--- src/rtl/sort_result_collector_if.sv ---
// Signal bundle between the collector, the merge sorter tree head and the downstream sink.
// Stream handshake: a word moves on a posedge where m_valid && m_ready; m_valid never drops while a word is pending.
interface sort_result_collector_if #(
    parameter int W  = 32,
    parameter int CW = 8
);
    logic          start;
    logic [W-1:0]  t_dout;
    logic          t_empty;
    logic          t_deq;
    logic [W-1:0]  m_data;
    logic          m_valid;
    logic          m_ready;
    logic          m_last;
    logic [CW-1:0] wr_cnt;
    logic [CW-1:0] rd_cnt;
    logic          busy;
    logic          done;
    logic          order_err;

    modport slave (
        input  start, t_dout, t_empty, m_ready,
        output t_deq, m_data, m_valid, m_last, wr_cnt, rd_cnt, busy, done, order_err
    );

    modport master (
        output start, t_dout, t_empty, m_ready,
        input  t_deq, m_data, m_valid, m_last, wr_cnt, rd_cnt, busy, done, order_err
    );
endinterface

--- src/rtl/sort_result_collector.sv ---
// Collects one sorted batch of N words from the tree head, flags any descent, then replays it downstream.
module sort_result_collector #(
    parameter int W  = 32,
    parameter int N  = 128,
    parameter int CW = $clog2(N + 1)
) (
    input  logic                   clk,
    input  logic                   rst_n,
    sort_result_collector_if.slave bus,
    output logic [1:0]             dbg_state_o
);
    localparam int            AW       = $clog2(N);
    localparam logic [CW-1:0] LAST_IDX = CW'(N - 1);

    typedef enum logic [1:0] {
        S_IDLE    = 2'd0,
        S_COLLECT = 2'd1,
        S_DRAIN   = 2'd2,
        S_DONE    = 2'd3
    } state_e;

    state_e        state_q, state_d;
    logic [CW-1:0] wr_cnt_q, wr_cnt_d;
    logic [CW-1:0] rd_cnt_q, rd_cnt_d;
    logic [W-1:0]  prev_q, prev_d;
    logic          order_err_q, order_err_d;
    logic          t_deq;
    logic [W-1:0]  mem_q [N];

    always_comb begin
        state_d     = state_q;
        wr_cnt_d    = wr_cnt_q;
        rd_cnt_d    = rd_cnt_q;
        prev_d      = prev_q;
        order_err_d = order_err_q;
        t_deq       = 1'b0;
        unique case (state_q)
            S_IDLE, S_DONE: begin
                if (bus.start) begin
                    state_d     = S_COLLECT;
                    wr_cnt_d    = '0;
                    rd_cnt_d    = '0;
                    order_err_d = 1'b0;
                end
            end
            S_COLLECT: begin
                t_deq = ~bus.t_empty;
                if (t_deq) begin
                    wr_cnt_d = wr_cnt_q + 1'b1;
                    prev_d   = bus.t_dout;
                    // The first word of a batch has no predecessor to compare against.
                    if ((wr_cnt_q != '0) && (bus.t_dout < prev_q)) begin
                        order_err_d = 1'b1;
                    end
                    if (wr_cnt_q == LAST_IDX) begin
                        state_d = S_DRAIN;
                    end
                end
            end
            S_DRAIN: begin
                if (bus.m_ready) begin
                    rd_cnt_d = rd_cnt_q + 1'b1;
                    if (rd_cnt_q == LAST_IDX) begin
                        state_d = S_DONE;
                    end
                end
            end
            default: state_d = S_IDLE;
        endcase
    end

    always_ff @(posedge clk or negedge rst_n) begin
        if (!rst_n) begin
            state_q     <= S_IDLE;
            wr_cnt_q    <= '0;
            rd_cnt_q    <= '0;
            prev_q      <= '0;
            order_err_q <= 1'b0;
        end else begin
            state_q     <= state_d;
            wr_cnt_q    <= wr_cnt_d;
            rd_cnt_q    <= rd_cnt_d;
            prev_q      <= prev_d;
            order_err_q <= order_err_d;
        end
    end

    // Batch storage carries no reset; contents are only read after a full batch is written.
    always_ff @(posedge clk) begin
        if (t_deq) begin
            mem_q[wr_cnt_q[AW-1:0]] <= bus.t_dout;
        end
    end

    assign bus.t_deq     = t_deq;
    assign bus.m_valid   = (state_q == S_DRAIN);
    assign bus.m_data    = (state_q == S_DRAIN) ? mem_q[rd_cnt_q[AW-1:0]] : '0;
    assign bus.m_last    = (state_q == S_DRAIN) && (rd_cnt_q == LAST_IDX);
    assign bus.wr_cnt    = wr_cnt_q;
    assign bus.rd_cnt    = rd_cnt_q;
    assign bus.busy      = (state_q == S_COLLECT) || (state_q == S_DRAIN);
    assign bus.done      = (state_q == S_DONE);
    assign bus.order_err = order_err_q;
    assign dbg_state_o   = state_q;
endmodule

--- src/flat_wrapper.sv ---
// flat-port wrapper written by rule: the top's interface ports become plain ports
module sort_result_collector_flat 
#(
    parameter int W  = 32,
    parameter int N  = 128,
    parameter int CW = $clog2(N + 1)
)
  (clk, rst_n, dbg_state_o, bus_start, bus_t_dout, bus_t_empty, bus_m_ready, bus_t_deq, bus_m_data, bus_m_valid, bus_m_last, bus_wr_cnt, bus_rd_cnt, bus_busy, bus_done, bus_order_err);
  sort_result_collector_if #(.W(W), .CW(CW)) bus_i ();
  input  logic clk;
  input  logic rst_n;
  output logic [1:0] dbg_state_o;
  input wire logic [$bits(bus_i.start)-1:0] bus_start;
  input wire logic [$bits(bus_i.t_dout)-1:0] bus_t_dout;
  input wire logic [$bits(bus_i.t_empty)-1:0] bus_t_empty;
  input wire logic [$bits(bus_i.m_ready)-1:0] bus_m_ready;
  output wire logic [$bits(bus_i.t_deq)-1:0] bus_t_deq;
  output wire logic [$bits(bus_i.m_data)-1:0] bus_m_data;
  output wire logic [$bits(bus_i.m_valid)-1:0] bus_m_valid;
  output wire logic [$bits(bus_i.m_last)-1:0] bus_m_last;
  output wire logic [$bits(bus_i.wr_cnt)-1:0] bus_wr_cnt;
  output wire logic [$bits(bus_i.rd_cnt)-1:0] bus_rd_cnt;
  output wire logic [$bits(bus_i.busy)-1:0] bus_busy;
  output wire logic [$bits(bus_i.done)-1:0] bus_done;
  output wire logic [$bits(bus_i.order_err)-1:0] bus_order_err;
  assign bus_i.start = bus_start;
  assign bus_i.t_dout = bus_t_dout;
  assign bus_i.t_empty = bus_t_empty;
  assign bus_i.m_ready = bus_m_ready;
  assign bus_t_deq = bus_i.t_deq;
  assign bus_m_data = bus_i.m_data;
  assign bus_m_valid = bus_i.m_valid;
  assign bus_m_last = bus_i.m_last;
  assign bus_wr_cnt = bus_i.wr_cnt;
  assign bus_rd_cnt = bus_i.rd_cnt;
  assign bus_busy = bus_i.busy;
  assign bus_done = bus_i.done;
  assign bus_order_err = bus_i.order_err;
  sort_result_collector #(.W(W), .N(N), .CW(CW)) u_core (.clk(clk), .rst_n(rst_n), .bus(bus_i), .dbg_state_o(dbg_state_o));
endmodule
--- config.mk ---
export PLATFORM = asap7
export DESIGN_NAME = sort_result_collector_flat
export DESIGN_NICKNAME = d
export VERILOG_FILES = /design/src/rtl/sort_result_collector_if.sv /design/src/rtl/sort_result_collector.sv /design/src/flat_wrapper.sv
export SDC_FILE = /design/constraint.sdc
export NUM_CORES = 2
export LEC_CHECK = 0
export ABC_CLOCK_PERIOD_IN_PS = 1100
export BUFFER_PORTS_ARGS = -buffer_cell BUFx2_ASAP7_75t_R
export CAP_MARGIN = 20
export CORE_ASPECT_RATIO = 2
export CORE_MARGIN = 1
export CORE_UTILIZATION = 25
export CORNER = TC
export CTS_CLUSTER_SIZE = 12
export DETAILED_ROUTE_END_ITERATION = 7
export GPL_TIMING_DRIVEN = 0
export PLACE_DENSITY_LB_ADDON = 0.12
export SYNTH_ARGS = -nofsm -noshare
export SYNTH_HDL_FRONTEND = slang
export SYNTH_SLANG_ARGS = --single-unit
--- constraint.sdc ---
# times in ps, capacitances in fF
create_clock -name clk -period 1100 [get_ports clk]
set_clock_uncertainty 15 [all_clocks]
set_input_delay 55 -clock clk [delete_from_list [all_inputs] [get_ports clk]]
set_output_delay 55 -clock clk [all_outputs]
set_load 0.5 [all_outputs]
--- asap7_excerpts/config.mk ---
# Some lines of asap7/config.mk
# A value set with ?= is a default, which the design's own settings replace.
export DONT_USE_CELLS          = *x1p*_ASAP7* *xp*_ASAP7*
export DONT_USE_CELLS          += SDF* ICG*
export IO_PLACER_H             ?= M4
export IO_PLACER_V             ?= M5
export MIN_ROUTING_LAYER       ?= M2
export MIN_CLK_ROUTING_LAYER   ?= M4
export MAX_ROUTING_LAYER       ?= M7
--- asap7_excerpts/tech.lef ---
# Some lines of asap7/lef/asap7_tech_1x_201209.lef
LAYER M2
  TYPE ROUTING ;
  DIRECTION HORIZONTAL ;
  WIDTH 0.018 ;
  PITCH 0.045 0.036 ;
END M2
LAYER M3
  TYPE ROUTING ;
  DIRECTION VERTICAL ;
  PITCH 0.036 ;
  WIDTH 0.018 ;
END M3
LAYER M4
  TYPE ROUTING ;
  DIRECTION HORIZONTAL ;
  PITCH 0.048 ;
  WIDTH 0.024 ;
END M4
LAYER M5
  TYPE ROUTING ;
  DIRECTION VERTICAL ;
  PITCH 0.048 ;
  WIDTH 0.024 ;
END M5
LAYER M6
  TYPE ROUTING ;
  DIRECTION HORIZONTAL ;
  PITCH 0.064 ;
  WIDTH 0.032 ;
END M6
LAYER M7
  TYPE ROUTING ;
  DIRECTION VERTICAL ;
  PITCH 0.064 ;
  WIDTH 0.032 ;
  TYPE ROUTING ;
  DIRECTION VERTICAL ;
END M7
# Some lines of asap7/lef/asap7sc7p5t_28_R_1x_220121a.lef
SITE asap7sc7p5t
  CLASS CORE ;
  SIZE 0.054 BY 0.270 ;
END asap7sc7p5t
--- asap7_excerpts/setRC.tcl ---
# Some lines of asap7/setRC.tcl
# Resistance in kohm and capacitance in fF, per um of wire. Final timing uses extracted values instead.
set_layer_rc -layer M2 -resistance 4.62311E-02 -capacitance 1.84542E-01
set_layer_rc -layer M3 -resistance 3.63251E-02 -capacitance 1.53955E-01
set_layer_rc -layer M4 -resistance 2.03083E-02 -capacitance 1.89434E-01
set_layer_rc -layer M5 -resistance 1.93005E-02 -capacitance 1.71593E-01
set_layer_rc -layer M6 -resistance 1.18619E-02 -capacitance 1.76146E-01
set_layer_rc -layer M7 -resistance 1.25311E-02 -capacitance 1.47030E-01
set_wire_rc -signal -resistance 3.23151E-02 -capacitance 1.73323E-01
set_wire_rc -clock -resistance 5.13971E-02 -capacitance 1.44549E-01
--- asap7_excerpts/cells.lib ---
/* Excerpt of the cell library that the flow read, with its values unchanged. It holds, for a
   selection of cell families, the type with the most instances after synthesis. It also covers part
   of the worst setup path after synthesis. Delay tables are given for some arcs of that path. All
   files have the units and conditions of the first. Other cells, attributes and tables are omitted.
   */
/* asap7/lib/NLDM/asap7sc7p5t_AO_RVT_TT_nldm_211120.lib.gz */
library (asap7sc7p5t_AO_RVT_TT_nldm_211120) {
  delay_model : table_lookup;
  capacitive_load_unit (1,ff);
  leakage_power_unit : "1pW";
  time_unit : "1ps";
  voltage_unit : "1V";
  input_threshold_pct_fall : 50;
  input_threshold_pct_rise : 50;
  nom_temperature : 25;
  nom_voltage : 0.7;
  output_threshold_pct_fall : 50;
  output_threshold_pct_rise : 50;
  slew_lower_threshold_pct_fall : 10;
  slew_lower_threshold_pct_rise : 10;
  slew_upper_threshold_pct_fall : 90;
  slew_upper_threshold_pct_rise : 90;
  operating_conditions (PVT_0P7V_25C) {
    process : 1;
    temperature : 25;
    voltage : 0.7;
  }
  cell (AO21x1_ASAP7_75t_R) {
    area : 0.08748;
    leakage_power () {
      value : 121.333;
    }
    pin (Y) {
      direction : output;
      function : "(A1 * A2) + (B)";
    }
    pin (A1) {
      direction : input;
      capacitance : 0.556025;
    }
    pin (A2) {
      direction : input;
      capacitance : 0.57002;
    }
    pin (B) {
      direction : input;
      capacitance : 0.570737;
    }
  }
}
/* asap7/lib/NLDM/asap7sc7p5t_INVBUF_RVT_TT_nldm_220122.lib.gz */
library (asap7sc7p5t_INVBUF_RVT_TT_nldm_211120) {
  lu_table_template (delay_template_7x7_x1) {
    variable_1 : input_net_transition;
    variable_2 : total_output_net_capacitance;
  }
  cell (BUFx3_ASAP7_75t_R) {
    area : 0.08748;
    pin (Y) {
      direction : output;
      function : "A";
      timing () {
        related_pin : "A";
        timing_sense : positive_unate;
        timing_type : combinational;
        cell_rise (delay_template_7x7_x1) {
          index_1 ("5, 10, 20, 40, 80, 160, 320");
          index_2 ("1.44, 2.88, 5.76, 11.52, 23.04, 46.08, 92.16");
          values ( \
            "15.3359, 17.743, 21.9643, 29.8402, 45.2127, 75.7325, 136.685", \
            "17.108, 19.5031, 23.7218, 31.6066, 46.9681, 77.5072, 138.462", \
            "20.3993, 22.7706, 26.961, 34.7612, 50.1283, 80.6707, 141.619", \
            "25.6271, 28.069, 32.3295, 40.228, 55.5787, 85.9752, 146.954", \
            "32.6833, 35.2581, 39.5581, 47.4627, 62.842, 93.3083, 154.336", \
            "41.9449, 44.8229, 49.3642, 57.2867, 72.6131, 103.187, 164.469", \
            "53.6869, 56.99, 62.0785, 70.2437, 85.4655, 115.86, 176.886" \
          );
        }
      }
    }
    pin (A) {
      direction : input;
      capacitance : 0.62959;
    }
  }
}
/* asap7/lib/NLDM/asap7sc7p5t_OA_RVT_TT_nldm_211120.lib.gz */
library (asap7sc7p5t_OA_RVT_TT_nldm_211120) {
  lu_table_template (delay_template_7x7_x1) {
    variable_1 : input_net_transition;
    variable_2 : total_output_net_capacitance;
  }
  cell (OA21x2_ASAP7_75t_R) {
    area : 0.10206;
    pin (Y) {
      direction : output;
      function : "(A1 * B) + (A2 * B)";
      timing () {
        related_pin : "A2";
        timing_sense : positive_unate;
        timing_type : combinational;
        cell_fall (delay_template_7x7_x1) {
          index_1 ("5, 10, 20, 40, 80, 160, 320");
          index_2 ("1.44, 2.88, 5.76, 11.52, 23.04, 46.08, 92.16");
          values ( \
            "23.7496, 27.2029, 32.9431, 43.0255, 62.0723, 99.6304, 174.522", \
            "25.1128, 28.5773, 34.3032, 44.415, 63.4473, 101.005, 175.893", \
            "28.2634, 31.7266, 37.4671, 47.5623, 66.6215, 104.268, 179.098", \
            "34.282, 37.7652, 43.53, 53.5663, 72.6427, 110.264, 185.039", \
            "42.9291, 46.6267, 52.5942, 62.9456, 82.053, 119.585, 194.456", \
            "55.0393, 59.0121, 65.3016, 75.7632, 95.0174, 132.842, 207.39", \
            "71.4792, 75.9554, 82.7653, 93.5677, 112.82, 150.28, 225.441" \
          );
        }
      }
    }
    pin (A1) {
      direction : input;
      capacitance : 0.554684;
    }
    pin (A2) {
      direction : input;
      capacitance : 0.584891;
    }
    pin (B) {
      direction : input;
      capacitance : 0.572654;
    }
  }
}
/* asap7/lib/NLDM/asap7sc7p5t_SEQ_RVT_TT_nldm_220123.lib */
library (asap7sc7p5t_SEQ_RVT_TT_nldm_220123) {
  cell (DFFHQNx1_ASAP7_75t_R) {
    area : 0.2916;
    leakage_power () {
      value : 229.737;
    }
    pin (QN) {
      direction : output;
      function : "IQN";
    }
    pin (CLK) {
      direction : input;
      capacitance : 0.474736;
    }
    pin (D) {
      direction : input;
      capacitance : 0.558822;
    }
    ff (IQN,IQNN) {
      clocked_on : "CLK";
      next_state : "!D";
    }
  }
}
/* asap7/lib/NLDM/asap7sc7p5t_SIMPLE_RVT_TT_nldm_211120.lib.gz */
library (asap7sc7p5t_SIMPLE_RVT_TT_nldm_211120) {
  cell (NAND2x1_ASAP7_75t_R) {
    area : 0.08748;
    leakage_power () {
      value : 91.2355;
    }
    pin (Y) {
      direction : output;
      function : "(!A) + (!B)";
    }
    pin (A) {
      direction : input;
      capacitance : 0.990183;
    }
    pin (B) {
      direction : input;
      capacitance : 0.990331;
    }
  }
  cell (NOR2x1_ASAP7_75t_R) {
    area : 0.08748;
    leakage_power () {
      value : 82.0628;
    }
    pin (Y) {
      direction : output;
      function : "(!A * !B)";
    }
    pin (A) {
      direction : input;
      capacitance : 1.00136;
    }
    pin (B) {
      direction : input;
      capacitance : 1.01718;
    }
  }
}
; The excerpt's cells in the synthesized netlist
[synth_cell_usage]
columns = lib_cell, count, area_um2
row1 = AO21x1, 4361, 381.500
row2 = NOR2x1, 4150, 363.042
row3 = DFFHQNx1, 4096, 1194.394
row4 = NAND2x1, 2501, 218.787
row5 = BUFx3, 325, 28.431
row6 = OA21x2, 147, 15.003
row7 = other types (38), 6329, 550.118
row8 = all cells, 21909, 2751.275

; Slew, load and delay along the worst setup path after synthesis
; OpenSTA, ideal clock, no wires.
[synth_path_start]
kind = reg-to-output
launch_clock_arrival_ps = 0.0
[synth_path_arcs]
columns = lib_cell, pins, edges, input_transition_ps, fanout, load_cap_fF, arc_delay_ps, t_out_ps
row1 = DFFASRHQNx1, CLK->QN, rise->fall, 0.0, 1, 1.20, 54.5, 54.5
row2 = BUFx6f, A->Y, fall->fall, 25.6, 3, 4.74, 24.4, 78.9
row3 = INVx3, A->Y, fall->rise, 10.5, 5, 4.20, 11.4, 90.3
row4 = BUFx3, A->Y, rise->rise, 15.0, 10, 6.01, 25.7, 116.0
row5 = BUFx3, A->Y, rise->rise, 21.8, 10, 6.91, 29.0, 145.0
row6 = BUFx2, A->Y, rise->rise, 24.4, 10, 9.89, 41.0, 186.0
row7 = NAND2x1, B->Y, rise->fall, 46.8, 1, 0.53, 12.3, 198.3
row8 = AO33x2, B1->Y, fall->fall, 14.5, 1, 0.58, 38.0, 236.3
row9 = OA21x2, A2->Y, fall->fall, 12.6, 1, 0.55, 23.8, 260.1
row10 = OR3x1, C->Y, fall->fall, 8.4, 1, 0.41, 27.2, 287.3
row11 = AO32x1, A2->Y, fall->fall, 10.0, 1, 0.49, 28.2, 315.5
row12 = OA211x2, A1->Y, fall->fall, 10.5, 1, 0.50, 30.4, 345.9
[synth_path_end]
arrival_ps = 345.9
required_time_ps = 1030.0
slack_ps = 684.1

==> impl_metrics.env <==
export IMPL_peakVddDrop_mv=2.32
export IMPL_fmax_ghz=0.900
export IMPL_power_total_w=0.0195
export IMPL_worstPathCellList="BUFx6f, AND2x2, BUFx3, BUFx2, BUFx2, OA211x2, OR5x1, AO21x1, AND5x1, BUFx2"
export IMPL_setup_ws_ps=-11.6
export IMPL_drive_gt1_frac=0.233
export IMPL_final_core_util=0.276
export IMPL_wire_per_inst_um=9.89
export IMPL_critPathCaptureType="output pin"
export IMPL_r2r_end="u_core.mem_q[12][24]"
export IMPL_fillCellCount=49200
export IMPL_cts_setup_buffers=0
export IMPL_cap_violations=0
export IMPL_avgSynthCellArea_um2=0.126
export IMPL_detailedPlacementHpwl_um=179000
export IMPL_die_area_um2=11500
export IMPL_maxSlewViolCount=260
export IMPL_setup_viol=1
export IMPL_cts_buffers=389
export IMPL_rows=549
export IMPL_finalCriticalPeriod_ps=1112
export IMPL_grt_total_usage=0.242
export IMPL_ff2ff_setup_slack_ps=317
export IMPL_wl_m4_um=30600
export IMPL_vias_per_cell=11.2
export IMPL_cts_root_buffer="BUFx24"
export IMPL_wl_um=243000
export IMPL_fin_crit_sh=1.01
export IMPL_overflow=0
export IMPL_clock_sinks=4147
export IMPL_ys_ff_latch=4147
export IMPL_final_cell_mix="AO21x1 (4361), NOR2x1 (4150), DFFHQNx1 (4096)"
export IMPL_crit_slowest_cell="OA211x2"
export IMPL_critPathBufInv=5
export IMPL_path_common_cell="BUFx2"
export IMPL_path_max_fanout=10
export IMPL_worst_slew_pin_slew_ps=402
export IMPL_crit_family="buffers and inverters"
export IMPL_powerDensity_nw_per_um2=6440
export IMPL_vias=274000
export IMPL_yosys_area_top_type="DFFHQNx1"
export IMPL_clk_latency_ps=192
export IMPL_cts_tree="built"
export IMPL_synthArstFlopShare=0.0123
export IMPL_whs_ps=55.1
export IMPL_start_kind="register"
export IMPL_min_path_type="primary input to register"
export IMPL_crit_required_ps=1030
export IMPL_grt_pass1_wl_um=276000
export IMPL_routed_wl_m3_um=111000
export IMPL_clockBufferDepth=5
export IMPL_rsz0062_at_grt="false"
export IMPL_worstPathArrival_ps=1042
export IMPL_cp_startpoint="u_core.bus.rd_cnt[2]"
export IMPL_crit_path_end="bus_m_data[7]"
export IMPL_critical_path_max_stage_delay_ps=110
export IMPL_dr_pass1_iters=8
export IMPL_core_area_um2=11000
export IMPL_path_depth=10
export IMPL_synthToLayoutAreaGrowth_pct=10.4
export IMPL_r2r_cells=12
export IMPL_grt_max_degree=52
export IMPL_nets=22900
export IMPL_synth_area_leaders="DFFHQNx1 (43%), AO21x1 (14%), NOR2x1 (13%), NAND2x1 (8.0%), OA211x2 (6.8%)"
export IMPL_finalHoldViolations=0
export IMPL_initial_core_util=0.250
export IMPL_grt_pass1_vias=189000
export IMPL_antenna_diode_count=0
export IMPL_failed_checks="max-slew violations, negative setup slack"
export IMPL_drcViolationCount=0
export IMPL_die_y_um=150
export IMPL_m2_length_um=59600
export IMPL_path_clk_slew_ps=15
export IMPL_drt_iter0_markers=6883
export IMPL_p_leak_nw=2950
export IMPL_postRouteAntennaNets=0
export IMPL_r2r_start="u_core.dbg_state_o[0]"
export IMPL_synthCells=21900
export IMPL_ys_types=44
export IMPL_status="finished with violations"
export IMPL_syn_cell_area_um2=2750
export IMPL_max_slew_margin=-0.256
export IMPL_io_pins=93
export IMPL_finalWeightedCongestion=0.831
export IMPL_yosysTopAreaCellShare=0.434
export IMPL_final_common_cell="AO21x1"
export IMPL_yosysSeqAreaShare=0.441
export IMPL_yosysWarnings=1
export IMPL_portBuffers=89
export IMPL_synth_flop_cell="DFFHQNx1"
export IMPL_h_tree_depth=5
export IMPL_die_width_um=76.2
export IMPL_worstSetupPathType="register to output pin"
==> how the worst min path moves through the flow <==
stage / from / to / depth (start not counted)
6_report: bus_t_dout[18] / u_core.mem_q[3][18] / 9
5_1_grt: bus_t_dout[9] / u_core.mem_q[63][9] / 7
4_1_cts: bus_t_dout[5] / u_core.mem_q[1][5] / 8
3_5_place_dp: u_core.mem_q[58][19] / u_core.mem_q[58][19] / 2
3_3_place_gp: u_core.mem_q[18][20] / u_core.mem_q[18][20] / 2
2_1_floorplan: rst_n / u_core.bus.order_err / 0
==> stage by stage <==
| step | TNS, ps | worst slack [ps] | instance area (µm²) | instances |
|---|---|---|---|---|
| after CTS | 0 | 8.45 | 3030 | 24500 |
| final | -11.6 | -11.6 | 3040 | 24500 |
| after floorplan | 0 | 684 | 2750 | 22000 |
| after global routing | 0 | 34.9 | 3040 | 24500 |
| after global placement | 0 | 192 | 2810 | 23700 |
| after detailed placement | 0 | 215 | 2830 | 23800 |
==> repair_timing <==
action | in CTS | in global routing
hold buffers | 326 | 0
setup endpoints to repair | 4 | 0
hold endpoints to repair | 2149 | 0
==> per-layer routing <==
metal | share of wire | GRT usage | vias up
M7 | 0.0084 | 0.0161 | -
M4 | 0.13 | 0.119 | 7827
M2 | 0.25 | 0.357 | 161000
M1 | - | - | 74000
M6 | 0.0019 | 0.00233 | 169
M3 | 0.46 | 0.482 | 30200
M5 | 0.16 | 0.228 | 422
==> report_power, final <==
group	switching [W]	internal, W	leakage (nW)
Sequential	0.00146	0.00768	905
Combinational	0.00216	0.00261	1750
Clock	0.00202	0.00362	289
Total	0.00563	0.0139	2950
==> state kept, by name, indices dropped and copies added, names as in the netlist <==
signal / flops
u_core.mem_q: 4096
u_core.prev_q: 32
u_core.bus.rd_cnt: 8
u_core.bus.wr_cnt: 8
u_core.dbg_state_o: 2
u_core.bus.order_err: 1
==> Yosys cell counts (all sizes together), types with 3 or more instances <==
master	count
NAND2	2501
DFFASRHQN	51
XOR2	14
DFFHQN	4096
OR3	190
OAI21	36
BUF	2161
OR2	45
OR4	174
AO22	12
OA211	1603
AND2	160
INV	1586
AOI22	3
AND5	4
MAJ	7
OA21	147
AO33	231
AO32	40
AO221	25
AND3	90
OR5	150
NOR2	4150
OA33	23
AND4	31
AO21	4361
XNOR2	4
==> logic make-up (layout without fill, tap and decap cells) <==
kind of cell | after synthesis | after routing | synth area share
compound gates | 6492 | 6492 | 0.232
xor+xnor | 18 | 18 | 0.00105
fa+ha+maj | 7 | 7 | 0.000334
buf+inv | 3747 | 4667 | 0.0847
flops | 4147 | 4147 | 0.441
other cells | 1 | 51 | 0.0000159
simple gates | 7497 | 7497 | 0.241
==> worst register-to-register path: cells and delay by family, from the launching register on <==
| kind | cells | stage delay [ps] |
|---|---|---|
| AO/OA/AOI/OAI | 1 | 26 |
| buffers and inverters | 6 | 342 |
| flip-flops | 1 | 63 |
| AND/OR/NAND/NOR | 5 | 328 |
==> final cells by class <==
cell class,instances,area (µm²),area share
clock inverters,13,3.53,0.00116
clock buffers,406,174,0.0574
tie cells,51,2.23,0.000735
repair buffers,502,57.4,0.0189
well taps,1649,48.1,0.0158
multi-input cells,14000,1300,0.430
inverters,1586,69.5,0.0229
plain buffers,2160,164,0.0539
flip-flops and latches,4147,1210,0.400
(Power assumes the default switching activity.)
